<file path="config.mk">
export PLATFORM = ihp-sg13g2
export DESIGN_NAME = serial_add_sequencer
export DESIGN_NICKNAME = d
export VERILOG_FILES = /design/src/rtl/serial_add_sequencer.sv
export SDC_FILE = /design/constraint.sdc
export NUM_CORES = 1
export LEC_CHECK = 0
export BUFFER_PORTS_ARGS = -buffer_cell sg13g2_buf_4
export CORE_MARGIN = 17
export CORE_UTILIZATION = 54
export DETAILED_ROUTE_END_ITERATION = 10
export PLACE_DENSITY = 0.88
export SLEW_MARGIN = 10
export SYNTH_ARGS = -nofsm -noshare
export SYNTH_HDL_FRONTEND = slang
export SYNTH_SLANG_ARGS = --single-unit
</file>
<file path="constraint.sdc">
create_clock -name clk -period 1.2 [get_ports clk]
set_clock_uncertainty 0.1 [all_clocks]
set_input_delay 0.24 -clock clk [delete_from_list [all_inputs] [get_ports clk]]
set_output_delay 0.24 -clock clk [all_outputs]
set_load 0.1 [all_outputs]
</file>
<file path="src/rtl/serial_add_sequencer.sv">
// serial_add_sequencer: bit-serial WIDTH-bit adder using one full_adder cell; optional add/sub via SERIAL_ADD_SUB_EN
module full_adder (
  input  logic a,
  input  logic b,
  input  logic carryIn,
  output logic sum,
  output logic carryOut
);
  assign sum      = a ^ b ^ carryIn;
  assign carryOut = (a & b) | (carryIn & (a ^ b));
endmodule

module serial_add_sequencer #(
  parameter int WIDTH = 8,
  parameter int CNT_W = $clog2(WIDTH) + 1
) (
  input  logic             clk,
  input  logic             resetN,
  input  logic             start,
  input  logic [WIDTH-1:0] a,
  input  logic [WIDTH-1:0] b,
`ifdef SERIAL_ADD_SUB_EN
  input  logic             sub,
  output logic             overflow,
`endif
  input  logic             carryIn,
  output logic             ready,
  output logic             busy,
  output logic             done,
  output logic [WIDTH-1:0] sum,
  output logic             carryOut
);
  typedef enum logic [1:0] {IDLE, ADD, DONE} state_t;
  state_t state_q, state_d;
  logic [WIDTH-1:0] a_q, a_d, b_q, b_d, sum_q, sum_d;
  logic [CNT_W-1:0] cnt_q, cnt_d;
  logic c_q, c_d, cout_q, cout_d, ovf_q, ovf_d;
  logic fa_s, fa_co, accept, sub_en;
`ifdef SERIAL_ADD_SUB_EN
  assign sub_en   = sub;
  assign overflow = ovf_q;
`else
  assign sub_en = 1'b0;
`endif
  assign ready    = (state_q == IDLE) || (state_q == DONE);
  assign busy     = state_q == ADD;
  assign done     = state_q == DONE;
  assign sum      = sum_q;
  assign carryOut = cout_q;
  assign accept   = start && ready;
  full_adder u_fa (
    .a       (a_q[0]),
    .b       (b_q[0]),
    .carryIn (c_q),
    .sum     (fa_s),
    .carryOut(fa_co)
  );
  // next-state: capture operands on accepted start, otherwise step one bit per ADD cycle
  always_comb begin
    state_d = state_q;
    a_d     = a_q;
    b_d     = b_q;
    c_d     = c_q;
    cnt_d   = cnt_q;
    sum_d   = sum_q;
    cout_d  = cout_q;
    ovf_d   = ovf_q;
    if (accept) begin
      state_d = ADD;
      a_d     = a;
      b_d     = sub_en ? ~b : b;
      c_d     = sub_en ? 1'b1 : carryIn;
      cnt_d   = '0;
    end else if (state_q == ADD) begin
      a_d   = a_q >> 1;
      b_d   = b_q >> 1;
      c_d   = fa_co;
      sum_d = {fa_s, sum_q[WIDTH-1:1]};
      cnt_d = cnt_q + CNT_W'(1);
      if (cnt_q == CNT_W'(WIDTH - 1)) begin
        state_d = DONE;
        cout_d  = fa_co;
        ovf_d   = c_q ^ fa_co;
      end
    end else if (state_q == DONE) begin
      state_d = IDLE;
    end
  end
  // state and datapath registers with synchronous active-low reset
  always_ff @(posedge clk) begin
    if (!resetN) begin
      state_q <= IDLE;
      a_q     <= '0;
      b_q     <= '0;
      c_q     <= 1'b0;
      cnt_q   <= '0;
      sum_q   <= '0;
      cout_q  <= 1'b0;
      ovf_q   <= 1'b0;
    end else begin
      state_q <= state_d;
      a_q     <= a_d;
      b_q     <= b_d;
      c_q     <= c_d;
      cnt_q   <= cnt_d;
      sum_q   <= sum_d;
      cout_q  <= cout_d;
      ovf_q   <= ovf_d;
    end
  end
endmodule
</file>
<file path="ihp-sg13g2_excerpts/config.mk">
# From ihp-sg13g2/config.mk (excerpt)
# A value set with ?= is a default, which the design's own settings replace.
export DONT_USE_CELLS += \
sg13g2_lgcp_1 \
sg13g2_sighold \
sg13g2_slgcp_1 \
sg13g2_dfrbp_2
export IO_PLACER_V ?= Metal2
export IO_PLACER_H ?= Metal3
export CORE_MARGIN ?= 17.5
export PLACE_DENSITY ?= 0.65
export MIN_ROUTING_LAYER    ?= Metal2
export MAX_ROUTING_LAYER    ?= Metal5
</file>
<file path="ihp-sg13g2_excerpts/tech.lef">
# From ihp-sg13g2/lef/sg13g2_tech.lef (excerpt)
LAYER Metal2
  TYPE ROUTING ;
  DIRECTION VERTICAL ;
  PITCH 0.48 ;
  WIDTH 0.20 ;
END Metal2
LAYER Metal3
  TYPE ROUTING ;
  DIRECTION HORIZONTAL ;
  PITCH 0.42 ;
  WIDTH 0.20 ;
END Metal3
LAYER Metal4
  TYPE ROUTING ;
  DIRECTION VERTICAL ;
  PITCH 0.48 ;
  WIDTH 0.20 ;
END Metal4
LAYER Metal5
  TYPE ROUTING ;
  DIRECTION HORIZONTAL ;
  PITCH 0.42 ;
  WIDTH 0.20 ;
END Metal5
# From ihp-sg13g2/lef/sg13g2_stdcell.lef (excerpt)
SITE CoreSite
  CLASS CORE ;
  SIZE 0.48 BY 3.78 ;
END CoreSite
</file>
<file path="ihp-sg13g2_excerpts/setRC.tcl">
# From ihp-sg13g2/setRC.tcl (excerpt)
# Resistance in kohm and capacitance in pF, per um of wire. Final timing uses extracted values instead.
set_layer_rc -layer Metal2 -resistance 2.53519E-03 -capacitance 1.69121E-04
set_layer_rc -layer Metal3 -resistance 1.54329E-03 -capacitance 1.82832E-04
set_layer_rc -layer Metal4 -resistance 6.31424E-04 -capacitance 1.66454E-04
set_layer_rc -layer Metal5 -resistance 6.84051E-04 -capacitance 8.57431E-05
set_wire_rc -signal -resistance 2.07259E-03 -capacitance 1.73072E-04
set_wire_rc -clock -resistance 2.48603E-03 -capacitance 1.44812E-04
</file>
<file path="ihp-sg13g2_excerpts/cells.lib">
/* Excerpt of the cell library that the flow read, with its values unchanged. Cells: for some kinds
   of gate, the type with the most instances after synthesis of run 1. It also covers part of the
   worst setup path after synthesis of run 1. Some of that path's arcs have their delay table, in
   full. Further tables are examples, with their first few index points only. Everything else is
   left out. */
/* ihp-sg13g2/lib/sg13g2_stdcell_typ_1p20V_25C.lib */
library (sg13g2_stdcell_typ_1p20V_25C) {
  delay_model : table_lookup;
  capacitive_load_unit (1,pf);
  leakage_power_unit : "1pW";
  time_unit : "1ns";
  voltage_unit : "1V";
  nom_temperature : 25;
  nom_voltage : 1.2;
  operating_conditions (sg13g2_stdcell_typ_1p20V_25C) {
    process : 1;
    temperature : 25;
    voltage : 1.2;
  }
  power_lut_template (POWER_7x7ds1) {
    variable_1 : input_transition_time;
    variable_2 : total_output_net_capacitance;
  }
  lu_table_template (TIMING_DELAY_7x7ds1) {
    variable_1 : input_net_transition;
    variable_2 : total_output_net_capacitance;
  }
  power_lut_template (passive_POWER_7x1ds1) {
    variable_1 : input_transition_time;
  }
  cell (sg13g2_a21oi_1) {
    area : 9.072;
    cell_leakage_power : 114.477;
    pin (Y) {
      direction : "output";
      function : "!((A1*A2)+B1)";
      internal_power () {
        related_pin : "B1";
        rise_power (POWER_7x7ds1) {
          index_1 ("0.0186, 0.0966");
          index_2 ("0.001, 0.0234, 0.039");
          values ( \
            "0.00220478, 0.00264468, 0.0026041", \
            "0.00214634, 0.00240001, 0.00244723" \
          );
        }
      }
    }
    pin (A1) {
      direction : "input";
      capacitance : 0.00301392;
    }
    pin (A2) {
      direction : "input";
      capacitance : 0.00304949;
    }
    pin (B1) {
      direction : "input";
      capacitance : 0.00287829;
    }
  }
  cell (sg13g2_dfrbpq_1) {
    area : 48.9888;
    cell_leakage_power : 510.516;
    pin (Q) {
      direction : "output";
      function : "IQ";
      timing () {
        related_pin : "CLK";
        timing_sense : non_unate;
        timing_type : rising_edge;
        cell_rise (TIMING_DELAY_7x7ds1) {
          index_1 ("0.0186, 0.0966, 0.174, 0.3294, 0.6408, 1.263, 2.5074");
          index_2 ("0.001, 0.0234, 0.039, 0.0648, 0.108, 0.18, 0.3");
          values ( \
            "0.156312, 0.221556, 0.264872, 0.336742, 0.456284, 0.655461, 0.98727", \
            "0.193883, 0.259702, 0.303134, 0.374646, 0.494267, 0.693571, 1.02603", \
            "0.219552, 0.28525, 0.328671, 0.400172, 0.519756, 0.718981, 1.05283", \
            "0.258003, 0.323679, 0.367198, 0.438686, 0.558207, 0.75734, 1.0894", \
            "0.313349, 0.378983, 0.422406, 0.494019, 0.613563, 0.812697, 1.14462", \
            "0.389671, 0.455303, 0.498808, 0.570266, 0.689911, 0.889149, 1.22102", \
            "0.492522, 0.55849, 0.601935, 0.673454, 0.793027, 0.992345, 1.32417" \
          );
        }
      }
    }
    pin (CLK) {
      direction : "input";
      capacitance : 0.00276968;
      internal_power () {
        rise_power (passive_POWER_7x1ds1) {
          index_1 ("0.0186, 0.0966");
          values ( \
            "0.0110468, 0.0106605" \
          );
        }
      }
    }
    pin (D) {
      direction : "input";
      capacitance : 0.00141962;
    }
    pin (RESET_B) {
      direction : "input";
      capacitance : 0.00508666;
    }
    ff (IQ,IQN) {
      clear : "RESET_B'";
      clocked_on : "CLK";
      next_state : "D";
    }
  }
  cell (sg13g2_nand2_1) {
    area : 7.2576;
    cell_leakage_power : 81.2456;
    pin (Y) {
      direction : "output";
      function : "!(A*B)";
    }
    pin (A) {
      direction : "input";
      capacitance : 0.00288593;
    }
    pin (B) {
      direction : "input";
      capacitance : 0.00297812;
    }
  }
  cell (sg13g2_nor2_1) {
    area : 7.2576;
    pin (Y) {
      direction : "output";
      function : "!(A+B)";
      timing () {
        related_pin : "B";
        timing_sense : negative_unate;
        timing_type : combinational;
        cell_rise (TIMING_DELAY_7x7ds1) {
          index_1 ("0.0186, 0.0966, 0.174, 0.3294, 0.6408, 1.263, 2.5074");
          index_2 ("0.001, 0.0234, 0.039, 0.0648, 0.108, 0.18, 0.3");
          values ( \
            "0.0354437, 0.167884, 0.257977, 0.406183, 0.654438, 1.06774, 1.75696", \
            "0.0583183, 0.203188, 0.293381, 0.442158, 0.690831, 1.10461, 1.79402", \
            "0.0706742, 0.236449, 0.327929, 0.476635, 0.725244, 1.14, 1.82824", \
            "0.0875366, 0.294866, 0.395804, 0.54924, 0.798443, 1.21217, 1.90141", \
            "0.110238, 0.382659, 0.507416, 0.682432, 0.944948, 1.36212, 2.05097", \
            "0.139966, 0.503209, 0.664244, 0.885028, 1.19355, 1.64636, 2.34522", \
            "0.178398, 0.659607, 0.878351, 1.16965, 1.5666, 2.11326, 2.89652" \
          );
        }
      }
    }
    pin (A) {
      direction : "input";
      capacitance : 0.00304068;
    }
    pin (B) {
      direction : "input";
      capacitance : 0.00291906;
    }
  }
}
</file>
Cells and area after synthesis of run 1, for the excerpt's cell types
{"lib_cell": "dfrbpq_1", "n": 32, "total_area_um2": 1567.6}
{"lib_cell": "a21oi_1", "n": 27, "total_area_um2": 244.9}
{"lib_cell": "nand2_1", "n": 25, "total_area_um2": 181.4}
{"lib_cell": "nor2_1", "n": 9, "total_area_um2": 65.3}
{"lib_cell": "types not in the excerpt (15)", "n": 54, "total_area_um2": 547.3}
{"lib_cell": "total", "n": 147, "total_area_um2": 2606.7}

Worst setup path after synthesis of run 1, arc by arc
No wires, ideal clock.
{"block": "synth_launch", "path_type": "register -> register", "launch_clock_arrival_ns": 0.0000}
{"lib_cell": "dfrbpq_1", "arc": "CLK -> Q", "edge_in_out": "rise -> rise", "in_slew_ns": 0.0000, "fanout": 6, "load_cap_pF": 0.0180, "cell_delay_ns": 0.1968, "t_out_ns": 0.1968}
{"lib_cell": "nor2b_2", "arc": "B_N -> Y", "edge_in_out": "rise -> rise", "in_slew_ns": 0.0825, "fanout": 1, "load_cap_pF": 0.0087, "cell_delay_ns": 0.1325, "t_out_ns": 0.3294}
{"lib_cell": "buf_8", "arc": "A -> X", "edge_in_out": "rise -> rise", "in_slew_ns": 0.0576, "fanout": 10, "load_cap_pF": 0.0299, "cell_delay_ns": 0.0862, "t_out_ns": 0.4155}
{"lib_cell": "buf_1", "arc": "A -> X", "edge_in_out": "rise -> rise", "in_slew_ns": 0.0300, "fanout": 10, "load_cap_pF": 0.1276, "cell_delay_ns": 0.4104, "t_out_ns": 0.8260}
{"lib_cell": "a21oi_1", "arc": "A1 -> Y", "edge_in_out": "rise -> fall", "in_slew_ns": 0.5242, "fanout": 1, "load_cap_pF": 0.0028, "cell_delay_ns": 0.1500, "t_out_ns": 0.9760}
{"lib_cell": "nor2_1", "arc": "B -> Y", "edge_in_out": "fall -> rise", "in_slew_ns": 0.1113, "fanout": 1, "load_cap_pF": 0.0014, "cell_delay_ns": 0.0634, "t_out_ns": 1.0394}
{"block": "synth_path_end", "t_arrival_ns": 1.0394, "required_time_ns": 0.9748, "setup_slack_ns": -0.0646}

==> reports/metrics.cfg, run 1 <==
[power_and_ir_drop]
sequentialPowerShare=0.725
ir_drop_uv=3490
swShare=0.169
comb_power_share=0.099
powerDensity_nw_per_um2=604
switchingPower_mw=0.350
clock_power_share=0.176
total_power_mw=2.08
p_leak_nw=83.2
intPower_mw=1.73

[cts]
h-tree-depth=3
clkTransAtPathRegs_ps=60
cts_tree=built
clk_latency_ps=230
clkSinkCount=32
root_buffer=buf_2
cts_made_buffers=9
clockBufferDepth=2

[synth]
synth-seq-area-share=0.601
syn_inst=147
synth-simple-area-share=0.157
synth_area_leader_cell=dfrbpq_1
synthMuxAreaShare=0
synthXorXnorAreaFrac=0.0278
yosysUniqueCellTypes=19
synth-compound-area-share=0.172
ys_warn_count=1
synth_comb_area_leader=compound AO/OA/AOI/OAI gates
syn_area_per_cell_um2=17.7
synthTopCellsByArea=dfrbpq_1 60%, a21oi_1 9.4%, a22oi_1 7.1%, nand2_1 7.0%, nand2b_1 3.1%
synth_area_um2=2610
yosys.area.top_type_share=0.601
synth-seq-cells=32

[routing]
drt-total-wl_mm=4.54
drt_iter0_drc=71
routed_via_density=5.35
vias=1204
dr.max_layer_used=Metal4
ant_nets=0
dr.pass1.iters=4
dr_wl_metal3_mm=1.83
dr_wl_metal4_um=74
route.detailed.drc=0
wl_per_cell_um=20.2
metal2_length_mm=2.64

[worst_setup_path]
worstReg2RegStart=state_q[0]$_SDFFE_PN0P_
cp_data_arrival_time_ps=810
worstSetupPathType=register to output port
slowest_delay_ps=190
worstPathMaxFanout=5
reg2reg_to=b_q[4]$_SDFFE_PN0P_
reg2reg_slack_ps=80
cp-end-kind=output port
crit_buf_inv=2
cp-start-kind=register
reg2regPathDepth=6
path_cells=nor2b_2 -> buf_2 -> buf_8
worstPathRequired_ps=860
crit_slowest_cell=dfrbpq_1
cp_top_family=buffers and inverters

[finish]
final_cell_area_um2=3440
drive_gt1_frac=0.209
layoutNonFillerInstCount=225
final_nets=247
final_cell_mix=32 x dfrbpq_1, 32 x tiehi, 30 x buf_4, 27 x a21oi_1, 25 x nand2_1
diodes=0
fill_cells=190
syn2layout_area_growth_pct=31.9
finish.utilization=0.775

[global_route]
grt_overflow=0
grt_max_degree=9
grt_pass1_vias=1266
grt_pass1_wl_mm=7.48
antenna_found_initial=0
grt_usage=0.0632

[place]
gp_congestion=0.491
dp.cells=214
io_buffers=31
placed_area_um2=3330
dpl.hpwl_mm=3.68
dp_slack_ps=43.4

[sta]
setup_ws_ps=52.2
tns_ps=0
fin_crit_ps=1150
setup_viol=0
finalHoldViolCount=0
drv_fanout=0
fmax_ghz=0.871
worstMarginPinSlew_ps=241
slew_violations=0
relSlewSlack=0.904
timing.final.crit_share=0.956
whs_ps=112

[die]
rows=17
ios=32
die_y_um=103
initial_core_util=0.587
die_x_um=103
core_um2=4440
taps=0
dieArea_um2=10700

[worst_hold_path]
hold_path_class=input port to register
hold_depth=3
min_from=b[7]
hold_end=b_q[7]$_SDFFE_PN0P_

[job]
cap_violations=0

[status]
status=completed

-- layer usage --
layer,global-route usage,vias up
Metal5,0,-
Metal2,0.175,531
Metal3,0.0896,19
Metal4,0,0
Metal1,-,654
-- worst reg2reg max path, stage delays in order, from the launching register on --
cell and delay (ps):
dfrbpq_1 190, buf_1 100, nor2b_1 170, buf_2 140
buf_2 130, a22oi_1 70, a21oi_1 80
-- power groups by stage --
| stage | logic (mW) | clock network (mW) | registers [mW] |
|---|---|---|---|
| final | 0.205 | 0.365 | 1.51 |
| after global routing | 0.223 | 0.414 | 1.51 |
| after CTS | 0.201 | 0.373 | 1.51 |
| after detailed placement | 0.197 | 0 | 1.53 |
| after global placement | 0.191 | 0 | 1.52 |
| after floorplan | 0.111 | 0 | 1.53 |
-- state kept, by name (all words and copies together), names as in the netlist --
| name | cells |
|---|---|
| sum | 8 |
| state_q | 2 |
| a_q | 8 |
| cnt_q | 4 |
| carryOut | 1 |
| b_q | 8 |
| c_q | 1 |
-- cell type report --
type | count | area, µm² | area share
flip-flops and latches | 32 | 1570 | 0.456
multi-input cells | 102 | 929 | 0.270
repair buffers | 47 | 613 | 0.178
tie cells | 32 | 232 | 0.0675
clock buffers | 9 | 81.6 | 0.0237
inverters | 3 | 16.3 | 0.00475
-- worst max-delay path by stage --
stage / start / to / slack (ps) / cells past startpoint
after floorplan: state_q[1]$_SDFFE_PP0P_ / done / 20 / 1
after global placement: start / b_q[5]$_SDFFE_PN0P_ / 110 / 6
after detailed placement: start / b_q[4]$_SDFFE_PN0P_ / 40 / 6
after CTS: state_q[0]$_SDFFE_PN0P_ / busy / 0.05 / 3
after global routing: state_q[0]$_SDFFE_PN0P_ / busy / -1 / 3
final: state_q[0]$_SDFFE_PN0P_ / busy / 50 / 3
-- synthesized netlist by cell type --
cell,count
a21oi_1,27
a22oi_1,17
buf_1,5
buf_2,3
buf_8,1
dfrbpq_1,32
inv_1,3
nand2_1,25
nand2b_1,9
nand3_1,1
nand4_1,1
nor2_1,9
nor2_2,1
nor2b_1,4
nor2b_2,1
o21ai_1,2
tiehi,1
xnor2_1,4
xor2_1,1
-- cells by family after synthesis --
kind of cell              after synthesis
and+or+nand+nor                        51
AOI/OAI and AO/OA                      46
DFF                                    32
buffers and inverters                  12
xor gates and xnor gates                5
other                                   1
-- timing repair --
action	4_1_cts	5_1_grt
endpoints found under the setup margin	1	2
cloned	0	0
hold buffers	0	0
setup buffers	0	2
resized for setup	2	0
Power figures use the tool's default switching activity.
==> inputs of run 2 (changes only) <==
--- a/config.mk
+++ b/config.mk
@@ -5,6 +5,7 @@
 export SDC_FILE = /design/constraint.sdc
 export NUM_CORES = 1
 export LEC_CHECK = 0
+export ABC_AREA = 1
 export BUFFER_PORTS_ARGS = -buffer_cell sg13g2_buf_4
 export CORE_MARGIN = 17
 export CORE_UTILIZATION = 54
==> reports/metrics.cfg, run 2 <==
[die]
initial_core_util=0.589
dieArea_um2=10700
core_um2=4410
rows=17
die_y_um=103
ios=32
die_x_um=103
taps=0

[finish]
layoutNonFillerInstCount=238
diodes=0
fill_cells=183
drive_gt1_frac=0.206
final_common_cell=tiehi
final_nets=260
register_area_um2=1570
multiInputGateArea_um2=894
final_cell_area_um2=3460
final_cell_mix=32 x tiehi, 31 x dfrbpq_1, 30 x buf_4, 26 x nand2_1, 26 x a21oi_1
syn2layout_area_growth_pct=33.1

[global_route]
grt_use_metal3=0.0992
metal2_usage=0.193
grt_overflow=0
grt_pass1_wl_mm=8.01
antenna_found_initial=0
grt_max_degree=9
metal4_usage=0
busiest_layer=Metal2
grt_usage=0.0700
grt_pass1_vias=1284

[place]
gp_congestion=0.505
io_buffers=31
placed_area_um2=3310
dpl.hpwl_mm=3.81
dp.cells=222

[synth]
synth-seq-cells=32
syn_area_per_cell_um2=16.9
yosysMostFrequentCell=dfrbpq_1
ys_warn_count=1
synth_ff_type=dfrbpq_1
synth_common_cells=32 x dfrbpq_1, 26 x a21oi_1, 26 x nand2_1
yosys.area.top_type_share=0.603
synth_area_leader_cell=dfrbpq_1
synthTopCellsByArea=dfrbpq_1 60%, a21oi_1 9.1%, nand2_1 7.3%, a22oi_1 6.7%, nor2_1 2.8%
syn_inst=154
yosysUniqueCellTypes=21
synth-seq-area-share=0.603
synth_area_um2=2600

[sta]
relSlewSlack=0.935
finalHoldViolCount=0
worstMarginPinSlew_ps=162
fmax_ghz=0.912
fin_crit_ps=1100
timing.final.crit_share=0.914
setup_viol=0
slew_violations=0
rsz0062_at_grt=false
tns_ps=0
drv_fanout=0

[power_and_ir_drop]
sequentialPowerShare=0.691
intPower_mw=1.77
switchingPower_mw=0.462
comb_power_share=0.140
swShare=0.207
clock_power_share=0.169
p_leak_nw=84.0
powerDensity_nw_per_um2=645
ir_drop_uv=5320

[routing]
dr.pass1.iters=4
wl_per_cell_um=20.8
drt_iter0_drc=105
drt-total-wl_mm=4.94
routed_via_density=5.24
ant_nets=0
vias=1247
route.detailed.drc=0

[worst_setup_path]
path_cells=inv_2 -> nor2_2 -> buf_8
cp-start-kind=register
crit_buf_inv=2
cp-end-kind=output port
worstSetupPathType=register to output port
worstPathMaxFanout=6
crit_slowest_cell=dfrbpq_2
slowest_delay_ps=200
cp_top_family=flip-flops
worstPathRequired_ps=860
cp_data_arrival_time_ps=760

[cts]
cts_hold_buf=0
cts_made_buffers=9
cts_tree=built
clkSinkCount=32
clk_latency_ps=230
root_buffer=buf_2
h-tree-depth=3
clockBufferDepth=2
clkTransAtPathRegs_ps=50

[worst_hold_path]
hold_path_class=input port to register

[status]
status=completed

[job]
cap_violations=0

==> run 2: cell count changes in the layout (fill, tap and decap cells not counted), sizes merged, moves of 2 or more <==
cell and delta:
nand2b -7, inv +10, buf +4, xnor2 -3, o21ai +6, nor2 +2, nor3 +2
==> run 2: final timing paths <==
check	startpoint	slack [ps]	cells past startpoint	end
max	state_q[0]$_SDFFE_PN0P_	100	3	busy
min	resetN	70	3	carryOut$_SDFFE_PN0P_
max reg2reg	state_q[0]$_SDFFE_PN0P_	120	7	a_q[0]$_SDFFE_PN0P_
min reg2reg	sum[5]$_SDFFE_PN0P_	210	2	sum[4]$_SDFFE_PN0P_
==> run 2: stage by stage <==
step                total power, mW   util  hold WS (ps)  setup slack (ps)
global route                   2.32  0.785          50.6              9.05
CTS                            2.23  0.778          67.5              46.6
global placement               1.85  0.751           187               140
finish                         2.23  0.785          73.7               103
floorplan                      1.75      -           176              2.09
detailed placement             1.86  0.751           197              82.4
==> run 2: cells by family (layout without fill, tap and decap cells) <==
logic type      count (synthesis)  in the layout  synth area share
other cells                     1             32           0.00279
buf+inv                        20             73            0.0517
xor+xnor                        1              1           0.00558
compound gates                 50             50             0.185
flops                          32             32             0.603
simple gates                   50             50             0.151
==> run 2: power groups by stage <==
stage	Combinational, mW	Sequential [mW]	Clock [mW]
2_1_floorplan	0.126	1.63	0
3_3_place_gp	0.287	1.56	0
3_5_place_dp	0.297	1.56	0
4_1_cts	0.307	1.54	0.384
5_1_grt	0.338	1.55	0.433
6_report	0.312	1.54	0.378
==> run 2: metal layers <==
layer	vias up	share of wire	routed length, µm
Metal5	-	0	0
Metal4	0	0.032	158
Metal3	36	0.39	1910
Metal2	530	0.58	2880
Metal1	681	-	-
==> run 2: layout make-up <==
cell class                 instances  share of cell area
clock buffer                       9              0.0236
inverter                          13              0.0215
multi-input combinational        101               0.258
sequential                        32               0.453
tie                               32              0.0671
timing repair buffer              51               0.176
==> run 2: repair_timing <==
action,4_1_cts,5_1_grt
gates resized for setup,1,2
setup endpoints to repair,1,19
setup buffers,4,3
pin swaps,1,2
==> run 2: worst register-to-register path, stage by stage, from the launching register on <==
cell	delay (ps)
dfrbpq_2	200
inv_2	40
nor2_2	70
buf_1	100
nor2_2	140
buf_1	150
nand2_1	70
a21oi_1	90
